The PDK used here is ASAP7 with modified .lib files: the timing, capacitance and power values were changed, while the .lef, .gds and wire RC files are unchanged. All results below are for the modified .lib, and differ from what the original PDK gives.

**config.mk**
```make
export PLATFORM = asap7
export DESIGN_NAME = spi_reg_ctrl
export DESIGN_NICKNAME = d
export VERILOG_FILES = /design/src/rtl/spi_reg_ctrl.sv
export SDC_FILE = /design/constraint.sdc
export NUM_CORES = 1
export LEC_CHECK = 0
export ABC_CLOCK_PERIOD_IN_PS = 560
export BUFFER_PORTS_ARGS = -buffer_cell BUFx2_ASAP7_75t_R
export CAP_MARGIN = 20
export CORE_ASPECT_RATIO = 1.2
export CORE_MARGIN = 1.2
export CORE_UTILIZATION = 62
export CORNER = TC
export DETAILED_ROUTE_END_ITERATION = 12
export MAX_ROUTING_LAYER = M5
export PLACE_DENSITY = 0.95
export SLEW_MARGIN = 15
export SYNTH_ARGS = -nofsm -noshare
export SYNTH_HDL_FRONTEND = slang
export SYNTH_SLANG_ARGS = --single-unit
export TC_NLDM_LIB_FILES = /design/modified/asap7sc7p5t_AO_RVT_TT_nldm_211120.lib /design/modified/asap7sc7p5t_INVBUF_RVT_TT_nldm_220122.lib /design/modified/asap7sc7p5t_OA_RVT_TT_nldm_211120.lib /design/modified/asap7sc7p5t_SIMPLE_RVT_TT_nldm_211120.lib /design/modified/asap7sc7p5t_SEQ_RVT_TT_nldm_220123.lib
```
**constraint.sdc**
```tcl
# times in ps, capacitances in fF
create_clock -name clk -period 560 [get_ports clk]
set_clock_uncertainty 5 [all_clocks]
set_input_delay 112 -clock clk [delete_from_list [all_inputs] [get_ports clk]]
set_output_delay 112 -clock clk [all_outputs]
set_load 2 [all_outputs]
```
**src/rtl/spi_reg_ctrl.sv**
```systemverilog
// Register-file controller behind a byte-level SPI slave: command byte, then burst write or read.
// Build option: define AUTOINC_EN so the address advances per data byte / tx_load; otherwise the address stays fixed for the frame.
module spi_reg_ctrl #(
  parameter int         NREGS   = 8,
  parameter logic [7:0] RST_VAL = 8'h00
) (
  input  logic               clk,
  input  logic               rst,
  input  logic               frame_start,
  input  logic               frame_end,
  input  logic               rx_valid,
  input  logic [7:0]         rx_data,
  input  logic               tx_load,
  output logic [7:0]         tx_data,
  output logic [8*NREGS-1:0] regs_flat,
  output logic               wr_stb,
  output logic [6:0]         wr_addr,
  output logic               busy
);

  typedef enum logic [1:0] {IDLE, CMD, WR, RD} state_t;

  state_t                 state, state_nxt;
  logic [6:0]             addr, addr_inc, addr_nxt;
  logic [NREGS-1:0][7:0]  regs;
  logic [7:0]             tx_nxt;
  logic                   wr_en;

  function automatic logic in_range(input logic [6:0] a);
    return {1'b0, a} < 8'(NREGS);
  endfunction

  // Unimplemented addresses read back as 0xFF.
  function automatic logic [7:0] rd(input logic [NREGS-1:0][7:0] r, input logic [6:0] a);
    logic [7:0] v;
    v = 8'hFF;
    for (int i = 0; i < NREGS; i++)
      if (a == 7'(i)) v = r[i];
    return v;
  endfunction

`ifdef AUTOINC_EN
  assign addr_inc = addr + 7'd1;
`else
  assign addr_inc = addr;
`endif

  always_ff @(posedge clk) begin
    if (rst) state <= IDLE;
    else     state <= state_nxt;
  end

  // frame_start outranks frame_end so a glitched SSEL always restarts cleanly.
  always_comb begin
    state_nxt = state;
    case (state)
      CMD:     if (rx_valid) state_nxt = rx_data[7] ? RD : WR;
      default: ;
    endcase
    if (frame_end)   state_nxt = IDLE;
    if (frame_start) state_nxt = CMD;
  end

  // A byte arriving with frame_end is still processed; one arriving with frame_start is abandoned.
  always_comb begin
    addr_nxt = addr;
    tx_nxt   = tx_data;
    wr_en    = 1'b0;
    case (state)
      CMD: begin
        if (tx_load) tx_nxt = 8'h00;
        if (rx_valid) begin
          addr_nxt = rx_data[6:0];
          if (rx_data[7]) tx_nxt = rd(regs, rx_data[6:0]);
        end
      end
      WR: if (rx_valid) begin
        wr_en    = in_range(addr);
        addr_nxt = addr_inc;
      end
      RD: if (tx_load) begin
        addr_nxt = addr_inc;
        tx_nxt   = rd(regs, addr_inc);
      end
      default: ;
    endcase
    if (frame_end) tx_nxt = 8'h00;
    if (frame_start) begin
      addr_nxt = addr;
      tx_nxt   = 8'h00;
      wr_en    = 1'b0;
    end
  end

  always_ff @(posedge clk) begin
    if (rst) begin
      addr    <= '0;
      regs    <= {NREGS{RST_VAL}};
      tx_data <= 8'h00;
      wr_stb  <= 1'b0;
      wr_addr <= '0;
      busy    <= 1'b0;
    end else begin
      addr    <= addr_nxt;
      tx_data <= tx_nxt;
      wr_stb  <= wr_en;
      if (wr_en) wr_addr <= addr;
      for (int i = 0; i < NREGS; i++)
        if (wr_en && addr == 7'(i)) regs[i] <= rx_data;
      if (frame_start)    busy <= 1'b1;
      else if (frame_end) busy <= 1'b0;
    end
  end

  assign regs_flat = regs;

endmodule
```
**asap7_excerpts/config.mk**
```make
# Excerpt of asap7/config.mk
# The design's config.mk overrides what is set with ?=.
export DONT_USE_CELLS          = *x1p*_ASAP7* *xp*_ASAP7*
export DONT_USE_CELLS          += SDF* ICG*
export PLACE_DENSITY ?= 0.60
export MIN_ROUTING_LAYER       ?= M2
export MIN_CLK_ROUTING_LAYER   ?= M4
export MAX_ROUTING_LAYER       ?= M7
```
**asap7_excerpts/tech.lef**
```lef
# Excerpt of asap7/lef/asap7_tech_1x_201209.lef
LAYER M1
  TYPE ROUTING ;
  DIRECTION VERTICAL ;
  PITCH 0.036 ;
  WIDTH 0.018 ;
END M1
LAYER M2
  TYPE ROUTING ;
  DIRECTION HORIZONTAL ;
  WIDTH 0.018 ;
  PITCH 0.045 0.036 ;
END M2
LAYER M3
  TYPE ROUTING ;
  DIRECTION VERTICAL ;
  PITCH 0.036 ;
  WIDTH 0.018 ;
END M3
LAYER M4
  TYPE ROUTING ;
  DIRECTION HORIZONTAL ;
  PITCH 0.048 ;
  WIDTH 0.024 ;
END M4
LAYER M5
  TYPE ROUTING ;
  DIRECTION VERTICAL ;
  PITCH 0.048 ;
  WIDTH 0.024 ;
END M5
LAYER M6
  TYPE ROUTING ;
  DIRECTION HORIZONTAL ;
  PITCH 0.064 ;
  WIDTH 0.032 ;
END M6
LAYER M7
  TYPE ROUTING ;
  DIRECTION VERTICAL ;
  PITCH 0.064 ;
  WIDTH 0.032 ;
  TYPE ROUTING ;
  DIRECTION VERTICAL ;
END M7
# Excerpt of asap7/lef/asap7sc7p5t_28_R_1x_220121a.lef
SITE asap7sc7p5t
  CLASS CORE ;
  SIZE 0.054 BY 0.270 ;
END asap7sc7p5t
```
**asap7_excerpts/setRC.tcl**
```tcl
# Excerpt of asap7/setRC.tcl
# Resistance in kohm and capacitance in fF, per um of wire. Final timing uses extracted values instead.
set_layer_rc -layer M2 -resistance 4.62311E-02 -capacitance 1.84542E-01
set_layer_rc -layer M3 -resistance 3.63251E-02 -capacitance 1.53955E-01
set_layer_rc -layer M4 -resistance 2.03083E-02 -capacitance 1.89434E-01
set_layer_rc -layer M5 -resistance 1.93005E-02 -capacitance 1.71593E-01
set_layer_rc -layer M6 -resistance 1.18619E-02 -capacitance 1.76146E-01
set_layer_rc -layer M7 -resistance 1.25311E-02 -capacitance 1.47030E-01
set_wire_rc -signal -resistance 3.23151E-02 -capacitance 1.73323E-01
set_wire_rc -clock -resistance 5.13971E-02 -capacitance 1.44549E-01
```
**asap7_excerpts/modified/cells.lib**
```liberty
/* modified .lib (not the original values) */
/* Excerpt of the modified library that the flow read. Cells: for some kinds of gate, the type with
   the most total area after synthesis (run 1). It also covers part of the worst setup path after
   layout (run 1). Some of that path's arcs have their delay table, with only the index points near
   the path's slews and loads. Of an arc's conditions, only those that set its delay on the path are
   kept. Further tables are examples, with their first few index points only. Units and nominal
   conditions, the same in each file, are given once. Everything else is left out. */
/* /design/modified/asap7sc7p5t_AO_RVT_TT_nldm_211120.lib (modified) */
library (asap7sc7p5t_AO_RVT_TT_nldm_211120) {
  delay_model : table_lookup;
  capacitive_load_unit (1,ff);
  leakage_power_unit : "1pW";
  time_unit : "1ps";
  voltage_unit : "1V";
  nom_voltage : 0.7;
  lu_table_template (delay_template_7x7_x1) {
    variable_1 : input_net_transition;
    variable_2 : total_output_net_capacitance;
  }
  cell (AO21x1_ASAP7_75t_R) {
    area : 0.08748;
    leakage_power () {
      value : 173.506;
    }
    pin (Y) {
      direction : output;
      function : "(A1 * A2) + (B)";
      timing () {
        related_pin : "A1";
        timing_sense : positive_unate;
        timing_type : combinational;
        cell_rise (delay_template_7x7_x1) {
          index_1 ("5, 10");
          index_2 ("0.72, 1.44, 2.88");
          values ( \
            "14.1359, 16.9105, 21.9521", \
            "15.0752, 17.8484, 22.8854" \
          );
        }
      }
    }
    pin (A1) {
      direction : input;
      capacitance : 0.544905;
    }
    pin (A2) {
      direction : input;
      capacitance : 0.55862;
    }
    pin (B) {
      direction : input;
      capacitance : 0.559322;
    }
  }
}
/* /design/modified/asap7sc7p5t_INVBUF_RVT_TT_nldm_220122.lib (modified) */
library (asap7sc7p5t_INVBUF_RVT_TT_nldm_211120) {
  lu_table_template (delay_template_7x7_x1) {
    variable_1 : input_net_transition;
    variable_2 : total_output_net_capacitance;
  }
  cell (BUFx2_ASAP7_75t_R) {
    area : 0.0729;
    leakage_power () {
      value : 190.996;
    }
    pin (Y) {
      direction : output;
      function : "A";
      timing () {
        related_pin : "A";
        timing_sense : positive_unate;
        timing_type : combinational;
        cell_rise (delay_template_7x7_x1) {
          index_1 ("5, 10, 20");
          index_2 ("1.44, 2.88, 5.76");
          values ( \
            "10.1121, 12.0919, 15.6595", \
            "11.1735, 13.1117, 16.7447", \
            "13.1025, 15.0538, 18.6057" \
          );
        }
      }
    }
    pin (A) {
      direction : input;
      capacitance : 0.683877;
    }
  }
  cell (INVx1_ASAP7_75t_R) {
    area : 0.04374;
    leakage_power () {
      value : 117.154;
    }
    pin (Y) {
      direction : output;
      function : "!A";
      timing () {
        related_pin : "A";
        timing_sense : negative_unate;
        timing_type : combinational;
        cell_fall (delay_template_7x7_x1) {
          index_1 ("80, 160, 320");
          index_2 ("5.76, 11.52, 23.04");
          values ( \
            "33.9426, 48.9861, 75.7138", \
            "45.8844, 66.333, 96.8335", \
            "61.4364, 89.7682, 131.348" \
          );
        }
      }
    }
    pin (A) {
      direction : input;
      capacitance : 0.799707;
    }
  }
}
/* /design/modified/asap7sc7p5t_OA_RVT_TT_nldm_211120.lib (modified) */
library (asap7sc7p5t_OA_RVT_TT_nldm_211120) {
  lu_table_template (delay_template_7x7_x1) {
    variable_1 : input_net_transition;
    variable_2 : total_output_net_capacitance;
  }
  power_lut_template (power_template_7x7_x1) {
    variable_1 : input_transition_time;
    variable_2 : total_output_net_capacitance;
  }
  cell (OA211x2_ASAP7_75t_R) {
    area : 0.11664;
    leakage_power () {
      value : 228.162;
    }
    pin (Y) {
      direction : output;
      function : "(A1 * B * C) + (A2 * B * C)";
      timing () {
        related_pin : "B";
        timing_sense : positive_unate;
        timing_type : combinational;
        when : "(A1 * A2 * C)";
        cell_fall (delay_template_7x7_x1) {
          index_1 ("20, 40");
          index_2 ("1.44, 2.88");
          values ( \
            "40.1358, 44.159", \
            "47.7278, 51.6978" \
          );
        }
      }
      internal_power () {
        related_pin : "C";
        when : "(!A1 * A2 * B)";
        rise_power (power_template_7x7_x1) {
          index_1 ("5, 10");
          index_2 ("1.44, 2.88");
          values ( \
            "0.127716, 0.131911", \
            "0.126378, 0.130668" \
          );
        }
      }
    }
    pin (A1) {
      direction : input;
      capacitance : 0.605234;
    }
    pin (A2) {
      direction : input;
      capacitance : 0.640966;
    }
    pin (B) {
      direction : input;
      capacitance : 0.488327;
    }
    pin (C) {
      direction : input;
      capacitance : 0.501523;
    }
  }
}
/* /design/modified/asap7sc7p5t_SIMPLE_RVT_TT_nldm_211120.lib (modified) */
library (asap7sc7p5t_SIMPLE_RVT_TT_nldm_211120) {
  lu_table_template (delay_template_7x7_x1) {
    variable_1 : input_net_transition;
    variable_2 : total_output_net_capacitance;
  }
  power_lut_template (power_template_7x7_x1) {
    variable_1 : input_transition_time;
    variable_2 : total_output_net_capacitance;
  }
  cell (AND2x2_ASAP7_75t_R) {
    area : 0.08748;
    leakage_power () {
      value : 272.611;
    }
    pin (Y) {
      direction : output;
      function : "(A * B)";
      timing () {
        related_pin : "A";
        timing_sense : positive_unate;
        timing_type : combinational;
        cell_rise (delay_template_7x7_x1) {
          index_1 ("5, 10, 20");
          index_2 ("1.44, 2.88, 5.76");
          values ( \
            "20.2102, 23.937, 30.4119", \
            "21.47, 25.1856, 31.6854", \
            "23.8711, 27.5802, 34.0634" \
          );
        }
      }
    }
    pin (A) {
      direction : input;
      capacitance : 0.45916;
    }
    pin (B) {
      direction : input;
      capacitance : 0.500006;
    }
  }
  cell (NAND2x1_ASAP7_75t_R) {
    area : 0.08748;
    leakage_power () {
      value : 166.049;
    }
    pin (Y) {
      direction : output;
      function : "(!A) + (!B)";
      timing () {
        related_pin : "B";
        timing_sense : negative_unate;
        timing_type : combinational;
        cell_fall (delay_template_7x7_x1) {
          index_1 ("40, 80, 160, 320");
          index_2 ("0.72, 1.44");
          values ( \
            "12.3876, 16.2232", \
            "15.3419, 20.5324", \
            "18.4994, 25.5558", \
            "20.7387, 30.4817" \
          );
        }
      }
      internal_power () {
        related_pin : "B";
        rise_power (power_template_7x7_x1) {
          index_1 ("5, 10, 20");
          index_2 ("0.72, 1.44, 2.88");
          values ( \
            "0.213285, 0.221769, 0.228641", \
            "0.204894, 0.211541, 0.21923", \
            "0.196593, 0.201651, 0.209312" \
          );
        }
      }
    }
    pin (A) {
      direction : input;
      capacitance : 0.851557;
    }
    pin (B) {
      direction : input;
      capacitance : 0.851685;
    }
  }
  cell (NOR2x1_ASAP7_75t_R) {
    area : 0.08748;
    leakage_power () {
      value : 200.233;
    }
    pin (Y) {
      direction : output;
      function : "(!A * !B)";
      timing () {
        related_pin : "A";
        timing_sense : negative_unate;
        timing_type : combinational;
        cell_rise (delay_template_7x7_x1) {
          index_1 ("5, 10, 20");
          index_2 ("0.72, 1.44, 2.88");
          values ( \
            "5.50771, 7.17269, 10.4527", \
            "6.40001, 8.07812, 11.3752", \
            "7.81672, 9.68403, 12.9988" \
          );
        }
      }
    }
    pin (A) {
      direction : input;
      capacitance : 1.13154;
    }
    pin (B) {
      direction : input;
      capacitance : 1.14941;
    }
  }
  cell (OR3x1_ASAP7_75t_R) {
    area : 0.08748;
    leakage_power () {
      value : 131.386;
    }
    pin (Y) {
      direction : output;
      function : "(A) + (B) + (C)";
      timing () {
        related_pin : "C";
        timing_sense : positive_unate;
        timing_type : combinational;
        cell_rise (delay_template_7x7_x1) {
          index_1 ("20, 40, 80");
          index_2 ("11.52, 23.04");
          values ( \
            "39.3124, 67.9216", \
            "42.2251, 70.841", \
            "46.0895, 74.7086" \
          );
        }
      }
    }
    pin (A) {
      direction : input;
      capacitance : 0.67432;
    }
    pin (B) {
      direction : input;
      capacitance : 0.630491;
    }
    pin (C) {
      direction : input;
      capacitance : 0.630817;
    }
  }
}
/* /design/modified/asap7sc7p5t_SEQ_RVT_TT_nldm_220123.lib (modified) */
library (asap7sc7p5t_SEQ_RVT_TT_nldm_220123) {
  lu_table_template (delay_template_7x7) {
    variable_1 : input_net_transition;
    variable_2 : total_output_net_capacitance;
  }
  power_lut_template (passive_power_template_7x1) {
    variable_1 : input_transition_time;
  }
  cell (DFFHQNx1_ASAP7_75t_R) {
    area : 0.2916;
    leakage_power () {
      value : 457.177;
    }
    pin (QN) {
      direction : output;
      function : "IQN";
      timing () {
        related_pin : "CLK";
        timing_sense : non_unate;
        timing_type : rising_edge;
        cell_rise (delay_template_7x7) {
          index_1 ("10, 20");
          index_2 ("11.52, 23.04");
          values ( \
            "85.5805, 125.294", \
            "88.4164, 128.134" \
          );
        }
      }
    }
    pin (CLK) {
      direction : input;
      capacitance : 0.493725;
      internal_power () {
        when : "(!D * !QN)";
        fall_power (passive_power_template_7x1) {
          index_1 ("5, 10");
          values ( \
            "0.665651, 0.66167" \
          );
        }
      }
    }
    pin (D) {
      direction : input;
      capacitance : 0.581175;
    }
    ff (IQN,IQNN) {
      clocked_on : "CLK";
      next_state : "!D";
    }
  }
}
```
Results with the modified .lib:
* Cells and area after synthesis (run 1), for the excerpt's cell types
** Instances and area
- DFFHQNx1 :: count 90, total area 26.244 um2
- OA211x2 :: count 89, total area 10.381 um2
- NAND2x1 :: count 73, total area 6.386 um2
- AO21x1 :: count 54, total area 4.724 um2
- INVx1 :: count 90, total area 3.937 um2
- AND2x2 :: count 33, total area 2.887 um2
- BUFx2 :: count 28, total area 2.041 um2
- OR3x1 :: count 15, total area 1.312 um2
- NOR2x1 :: count 9, total area 0.787 um2
- types not in the excerpt (23) :: count 127, total area 16.286 um2
- all cells :: count 608, total area 74.985 um2

* Slew, load and delay along the final worst setup path (run 1)
Loads are pin plus wire capacitance. Wire resistance can move a delay away from a plain table lookup.
** Launch
- Kind :: reg-to-reg
- Launch clock arrival :: 37.4 ps
** Arc by arc
- DFFHQNx1 :: timing arc CLK->QN, edge in and out rise->rise, input wire delay 0.0 ps, input slew 15.2 ps, output load 16.20 fF, arc delay 102.2 ps
- INVx1 :: timing arc A->Y, edge in and out rise->fall, input wire delay 0.7 ps, input slew 136.0 ps, output load 21.28 fF, arc delay 84.6 ps
- NAND2x1 :: timing arc B->Y, edge in and out fall->rise, input wire delay 0.7 ps, input slew 125.3 ps, output load 4.04 fF, arc delay 54.3 ps
- OR3x1 :: timing arc C->Y, edge in and out rise->rise, input wire delay 0.2 ps, input slew 71.8 ps, output load 15.67 fF, arc delay 53.1 ps
- NAND2x1 :: timing arc B->Y, edge in and out rise->fall, input wire delay 4.8 ps, input slew 95.8 ps, output load 0.60 fF, arc delay 15.1 ps
- OA211x2 :: timing arc B->Y, edge in and out fall->fall, input wire delay 0.1 ps, input slew 20.2 ps, output load 0.62 fF, arc delay 37.9 ps
** At the end point
- Arrival :: 391.1 ps
- Required time :: 587.2 ps
- Slack :: 196.2 ps

Results with the modified .lib:
==> results of run 1 <==
-- metal layers --
metal	vias to the layer above	share of wire [%]
M7	-	0
M6	0	0
M5	0	5.5
M4	107	13
M3	596	49
M2	3081	32
M1	2229	-
-- worst max path at each step --
stage	startpoint	end	cells past startpoint
2_1_floorplan	rx_data[1]	tx_data[2]$_SDFFE_PP0P_	8
3_3_place_gp	addr[1]$_SDFFE_PP0P_	regs_flat[20]$_SDFFE_PP0P_	4
3_5_place_dp	addr[1]$_SDFFE_PP0P_	regs_flat[19]$_SDFFE_PP0P_	4
4_1_cts	addr[1]$_SDFFE_PP0P_	regs_flat[20]$_SDFFE_PP0P_	5
5_1_grt	addr[1]$_SDFFE_PP0P_	regs_flat[20]$_SDFFE_PP0P_	5
6_report	addr[1]$_SDFFE_PP0P_	regs_flat[20]$_SDFFE_PP0P_	5
-- power by group --
part,switching [mW],leakage [nW],internal [mW]
sequential,0.00265,39.2,0.223
combinational,0.0235,92.4,0.0196
clock,0.0640,2.58,0.0340
total,0.0902,134,0.277
-- metrics by stage --
| stage | area (sq um) | total power [mW] | utilization, % |
|---|---|---|---|
| 2_1_floorplan | 75.0 | 0.269 | - |
| 6_report | 81.1 | 0.367 | 68.3 |
| 4_1_cts | 81.1 | 0.366 | 68.3 |
| 3_5_place_dp | 79.6 | 0.275 | 67.1 |
| 5_1_grt | 81.1 | 0.372 | 68.3 |
| 3_3_place_gp | 79.6 | 0.275 | 67.1 |
-- logic make-up after synthesis --
kind of cell	synth area share, %
AOI/OAI and AO/OA	32.0
buffers and inverters	11.9
DFF	35.0
and+or+nand+nor	21.1
-- cell usage in the layout (no fill, tap or decap) --
cell	synthesis	layout
AND2x2_ASAP7_75t_R	33	33
NAND2x1_ASAP7_75t_R	73	73
NAND2x2_ASAP7_75t_R	9	9
OR3x1_ASAP7_75t_R	15	15
OA21x2_ASAP7_75t_R	12	12
OA222x2_ASAP7_75t_R	2	2
AND3x1_ASAP7_75t_R	12	12
BUFx8_ASAP7_75t_R	0	2
AND4x1_ASAP7_75t_R	1	1
OAI22x1_ASAP7_75t_R	6	6
AND3x4_ASAP7_75t_R	1	1
AO221x1_ASAP7_75t_R	10	10
OR4x2_ASAP7_75t_R	1	1
OR2x2_ASAP7_75t_R	7	7
AND2x4_ASAP7_75t_R	1	1
INVx3_ASAP7_75t_R	1	2
AO21x1_ASAP7_75t_R	54	54
BUFx3_ASAP7_75t_R	5	1
BUFx4_ASAP7_75t_R	0	9
AO32x1_ASAP7_75t_R	4	4
DFFHQNx1_ASAP7_75t_R	90	90
INVx2_ASAP7_75t_R	1	3
OR4x1_ASAP7_75t_R	5	5
AO22x1_ASAP7_75t_R	25	25
AND5x2_ASAP7_75t_R	1	1
OA211x2_ASAP7_75t_R	89	89
NOR2x1_ASAP7_75t_R	9	9
OAI21x1_ASAP7_75t_R	3	3
AND3x2_ASAP7_75t_R	1	1
INVx1_ASAP7_75t_R	90	90
AO222x2_ASAP7_75t_R	5	5
BUFx2_ASAP7_75t_R	28	94
-- Yosys cell counts, types with 6 or more instances --
master | n | area [sq um]
DFFHQNx1_ASAP7_75t_R | 90 | 26.2
INVx1_ASAP7_75t_R | 90 | 3.94
OA211x2_ASAP7_75t_R | 89 | 10.4
NAND2x1_ASAP7_75t_R | 73 | 6.39
AO21x1_ASAP7_75t_R | 54 | 4.72
AND2x2_ASAP7_75t_R | 33 | 2.89
BUFx2_ASAP7_75t_R | 28 | 2.04
AO22x1_ASAP7_75t_R | 25 | 3.28
OR3x1_ASAP7_75t_R | 15 | 1.31
AND3x1_ASAP7_75t_R | 12 | 1.05
OA21x2_ASAP7_75t_R | 12 | 1.22
BUFx6f_ASAP7_75t_R | 11 | 1.60
AO221x1_ASAP7_75t_R | 10 | 1.46
NAND2x2_ASAP7_75t_R | 9 | 1.31
NOR2x1_ASAP7_75t_R | 9 | 0.787
OR2x2_ASAP7_75t_R | 7 | 0.612
OAI22x1_ASAP7_75t_R | 6 | 0.875
-- worst max-delay path, cell delays in order, from the launching register on --
cell                  delay [ps]
DFFHQNx1_ASAP7_75t_R         102
INVx1_ASAP7_75t_R             85
NAND2x1_ASAP7_75t_R           54
OR3x1_ASAP7_75t_R             53
NAND2x1_ASAP7_75t_R           15
OA211x2_ASAP7_75t_R           38
-- final cells by class --
class | count | share of cell area [%]
multi-input combinational | 379 | 49.1
sequential | 90 | 32.4
timing repair buffer | 95 | 8.56
inverter | 92 | 5.02
tap | 88 | 3.16
clock buffer | 11 | 1.56
clock inverter | 3 | 0.234
-- registers in the layout, indices dropped and copies added, names as in the netlist --
register / flops
addr: 7
busy: 1
regs_flat: 64
state: 2
tx_data: 8
wr_addr: 7
wr_stb: 1
==> reports/results.ini, run 1 <==
[setup_path]
crit-reg2reg-capture = regs_flat[20]$_SDFFE_PP0P_
critical_path_arrival_ps = 391
ff2ff_path_depth = 5
worst-path-max-fanout = 29
critical_path.startpoint_type = register
critical_path_start_end_classification = register to register
reg2reg_slack_ps = 196
required_ps = 587
end_kind = register
reg2reg_from = addr[1]$_SDFFE_PP0P_

[sta]
final_cycle_share_pct = 65.0
timing.final.hold_violations = 0
setup_repair_after_global_routing_missed_its_margin = false
maxSlewViolCount = 0
finalHoldWorstSlack_ps = 46.9
finalCriticalPeriod_ps = 364
final.setup.worst_slack_ps = 196
slew_at_the_pin_with_the_worst_max_slew_slack_ps = 187
timing.slew.headroom_pct = 41.7
timing.setup.tns_ps = 0
report.final.setup_viol = 0
max_clock_freq_mhz = 2750

[cts]
postCtsResizedCells = 0
cts_setup_buffers = 0
cts.reportedPaths.clkPinSlew_ps = 15
quantity_of_hold_fixing_buffers_added_after_cts = 0
cts_tree = built
cts-root-buf = BUFx4_ASAP7_75t_R
clock_sink_count = 90
ctsHtreeMaxLevel = 3
worst_skew_late_latency_ps = 39
cts_inserted_buffers = 9
cts-root-to-sink-buffers = 2

[routing]
antenna_violating_nets_post_route = 0
drtPass1Iterations = 4
starting_drc_count_in_detailed_routing = 243
dr_wl_m3_um = 881
total_routed_wire_length_on_the_m2_layer_um = 563
remaining_drc_errors = 0
wl_m4_um = 236
finalWirelength_mm = 1.78
via_count = 6013
routedWlPerCell_um = 2.35
drt-vias-per-instance = 7.93

[floorplanning]
initial_core_utilization_pct = 63.2
die_w_um = 12.4
fp.dieH_um = 14.4
design.core.area_sq_um = 119
num_io_pins = 95
fp-row-count = 44
dieArea_sq_um = 180

[flow_run]
reported_max_cap_violation_count = 0

[logic_synthesis]
yosys_warnings = 1
syn-num-nets = 622
ys_dominant_reg_cell = DFFHQNx1_ASAP7_75t_R
synthesis.instances = 608
mean_instance_size_in_the_synthesized_netlist_sq_um = 0.123
synth-seq-cells = 90
post_synth_instance_area_sq_um = 75.0
synth_sequential_area_ratio_pct = 35.0
synthArstFlopShare_pct = 0
synth.distinct_cells = 32

[global_route]
number_of_global_route_vias_before_repair = 5326
m3_usage_pct = 23.7
global_route.usage.m2_pct = 26.3
largest_net_degree_at_the_start_of_global_routing = 82
grt_pass1_wl_mm = 2.73
grt_ovf = 0
grtUsageTotal_pct = 15.4
global_route.peak_usage_layer = M2
globalRoutem4Util_pct = 2.83

[layout]
multiInputGateArea_sq_um = 39.8
area_growth_syn_to_layout_pct = 8.13
layoutNonFillerInstCount = 758
layout-drive-gt1-share_pct = 40.7
register_area_sq_um = 26.2
num-fill-cells = 581
num-nets-final = 681
antenna_cells_inserted = 0

[min_path]
worst_hold_end = tx_data[2]$_SDFFE_PP0P_
hold_path_class = register to register
whs_path_depth = 1
hold_path_start = tx_data[2]$_SDFFE_PP0P_

[status]
status = complete, no violations

[placement]
gp_routability_congestion = 0.724
dp.final_hpwl_mm = 1.33
dpl.cell_count = 744
dpl_worst_slack_ps = 205
numPortBuffers = 94

[power]
static-leakage-power_nw = 134
ir_worst_vdd_mv = 1.95
pwr_density_cell_nw_per_um2 = 4530

Note: power is estimated with default switching activity, not from simulation.
==> inputs of run 2 (changes only) <==
Settings changed: ABC_CLOCK_PERIOD_IN_PS 560 to 360, CORE_UTILIZATION 62 to 58, PLACE_DENSITY 0.95 to 0.93.
Clock period 560 ps to 360 ps, I/O delays scaled along.
Results with the modified .lib:
==> reports/results.ini, run 2 (synthesized netlist as in run 1, its figures left out) <==
[global_route]
m3_usage_pct = 22.8
largest_net_degree_at_the_start_of_global_routing = 82
global_route.usage.m2_pct = 25.2
grt_ovf = 0
global_route.peak_usage_layer = M2
globalRoutem4Util_pct = 2.21
grtUsageTotal_pct = 14.8
number_of_global_route_vias_before_repair = 5389
grt_pass1_wl_mm = 2.78

[layout]
antenna_cells_inserted = 0
final_cell_mix = BUFx2_ASAP7_75t_R, INVx1_ASAP7_75t_R, DFFHQNx1_ASAP7_75t_R
layout-drive-gt1-share_pct = 41.1
largest_register_ff_count = 64
register_area_sq_um = 26.2
mostFrequentLayoutCell = BUFx2_ASAP7_75t_R
finalCoreUtilization_pct = 65.0
num-nets-final = 685
area_growth_syn_to_layout_pct = 8.56
num-fill-cells = 635
multiInputGateArea_sq_um = 39.8

[floorplanning]
design.core.area_sq_um = 125
initial_core_utilization_pct = 59.8
fp.dieH_um = 14.9
num_io_pins = 95
fp-row-count = 45
dieArea_sq_um = 190
die_w_um = 12.8

[sta]
max_clock_freq_mhz = 3360
report.final.setup_viol = 0
slew_at_the_pin_with_the_worst_max_slew_slack_ps = 153
setup_repair_after_global_routing_missed_its_margin = false
finalCriticalPeriod_ps = 297
final_cycle_share_pct = 82.6
timing.final.hold_violations = 0
timing.setup.tns_ps = 0
timing.slew.headroom_pct = 52.2
maxSlewViolCount = 0

[routing]
drt-vias-per-instance = 7.84
remaining_drc_errors = 0
routedWlPerCell_um = 2.37
drtPass1Iterations = 4
starting_drc_count_in_detailed_routing = 251
via_count = 5990
antenna_violating_nets_post_route = 0
finalWirelength_mm = 1.81

[setup_path]
reg2reg_from = state[0]$_SDFFE_PP0P_
worst-path-max-fanout = 16
reg2reg_slack_ps = 63
crit-reg2reg-capture = regs_flat[28]$_SDFFE_PP0P_
critical_path_start_end_classification = register to register
end_kind = register
required_ps = 384
ff2ff_path_depth = 5
critical_path_arrival_ps = 321
critical_path.startpoint_type = register

[power]
ir_worst_vdd_mv = 2.76
static-leakage-power_nw = 135
pwr_density_cell_nw_per_um2 = 7000

[placement]
numPortBuffers = 94
dp.final_hpwl_mm = 1.36
gp_routability_congestion = 0.744

[min_path]
hold_path_start = tx_data[4]$_SDFFE_PP0P_
whs_path_depth = 1
worst_hold_end = tx_data[4]$_SDFFE_PP0P_
hold_path_class = register to register

[cts]
cts_setup_buffers = 0
cts-root-to-sink-buffers = 2
ctsHtreeMaxLevel = 3
cts.reportedPaths.clkPinSlew_ps = 17
cts-root-buf = BUFx4_ASAP7_75t_R
cts_tree = built
postCtsResizedCells = 0
clock_sink_count = 90
quantity_of_hold_fixing_buffers_added_after_cts = 0
cts_inserted_buffers = 9
worst_skew_late_latency_ps = 40

[flow_run]
reported_max_cap_violation_count = 0

[status]
status = complete, no violations

## run 2: changes by cell type in the layout (fill, tap and decap cells not counted)
cell	before	now
BUFx2_ASAP7_75t_R	94	95
BUFx3_ASAP7_75t_R	1	5
INVx3_ASAP7_75t_R	2	3
INVx2_ASAP7_75t_R	3	2
BUFx8_ASAP7_75t_R	2	1
## run 2: worst max-delay path, cell delays in order, from the launching register on
cell and delay (ps):
DFFHQNx1_ASAP7_75t_R 73, AND5x2_ASAP7_75t_R 60, NAND2x2_ASAP7_75t_R 30, OR4x1_ASAP7_75t_R 57, NAND2x1_ASAP7_75t_R 23, OA211x2_ASAP7_75t_R 30
## run 2: stage by stage
| step | std cells | area, sq um | hold slack [ps] | total power [mW] | setup WS (ps) |
|---|---|---|---|---|---|
| 2_1_floorplan | 608 | 75.0 | 44.7 | 0.418 | 107 |
| 4_1_cts | 764 | 81.4 | 47.4 | 0.567 | 70.6 |
| 5_1_grt | 764 | 81.4 | 47.5 | 0.578 | 57.1 |
| 3_3_place_gp | 750 | 80.0 | 46.7 | 0.428 | 61.8 |
| 3_5_place_dp | 750 | 80.0 | 47.5 | 0.429 | 59.4 |
| 6_report | 764 | 81.4 | 46.8 | 0.570 | 62.5 |
## run 2: per-layer routing
metal,wire [um],vias up
M1,-,2237
M2,592,3092
M3,890,546
M4,221,115
M5,109,0
M6,0,0
M7,0,-
## run 2: worst max-delay path by stage
stage / depth (start not counted) / slack [ps] / endpoint / startpoint
5_1_grt: 5 / 57 / regs_flat[13]$_SDFFE_PP0P_ / state[0]$_SDFFE_PP0P_
4_1_cts: 5 / 71 / regs_flat[13]$_SDFFE_PP0P_ / state[0]$_SDFFE_PP0P_
6_report: 5 / 63 / regs_flat[28]$_SDFFE_PP0P_ / state[0]$_SDFFE_PP0P_
3_5_place_dp: 7 / 59 / regs_flat[13]$_SDFFE_PP0P_ / frame_start
3_3_place_gp: 7 / 62 / regs_flat[10]$_SDFFE_PP0P_ / frame_start
2_1_floorplan: 8 / 107 / tx_data[2]$_SDFFE_PP0P_ / rx_data[1]
## run 2: where the power goes
group | switching, mW | leakage (nW) | internal, mW
combinational | 0.0382 | 93.4 | 0.0307
sequential | 0.00242 | 39.2 | 0.347
clock | 0.103 | 2.40 | 0.0481
## run 2: area by class of cell
class,instances,area share (%)
Multi-Input combinational cell,379,48.9
Sequential cell,90,32.2
Timing Repair Buffer,99,8.96
Inverter,92,5.00
Tap cell,90,3.22
Clock buffer,11,1.43
Clock inverter,3,0.251
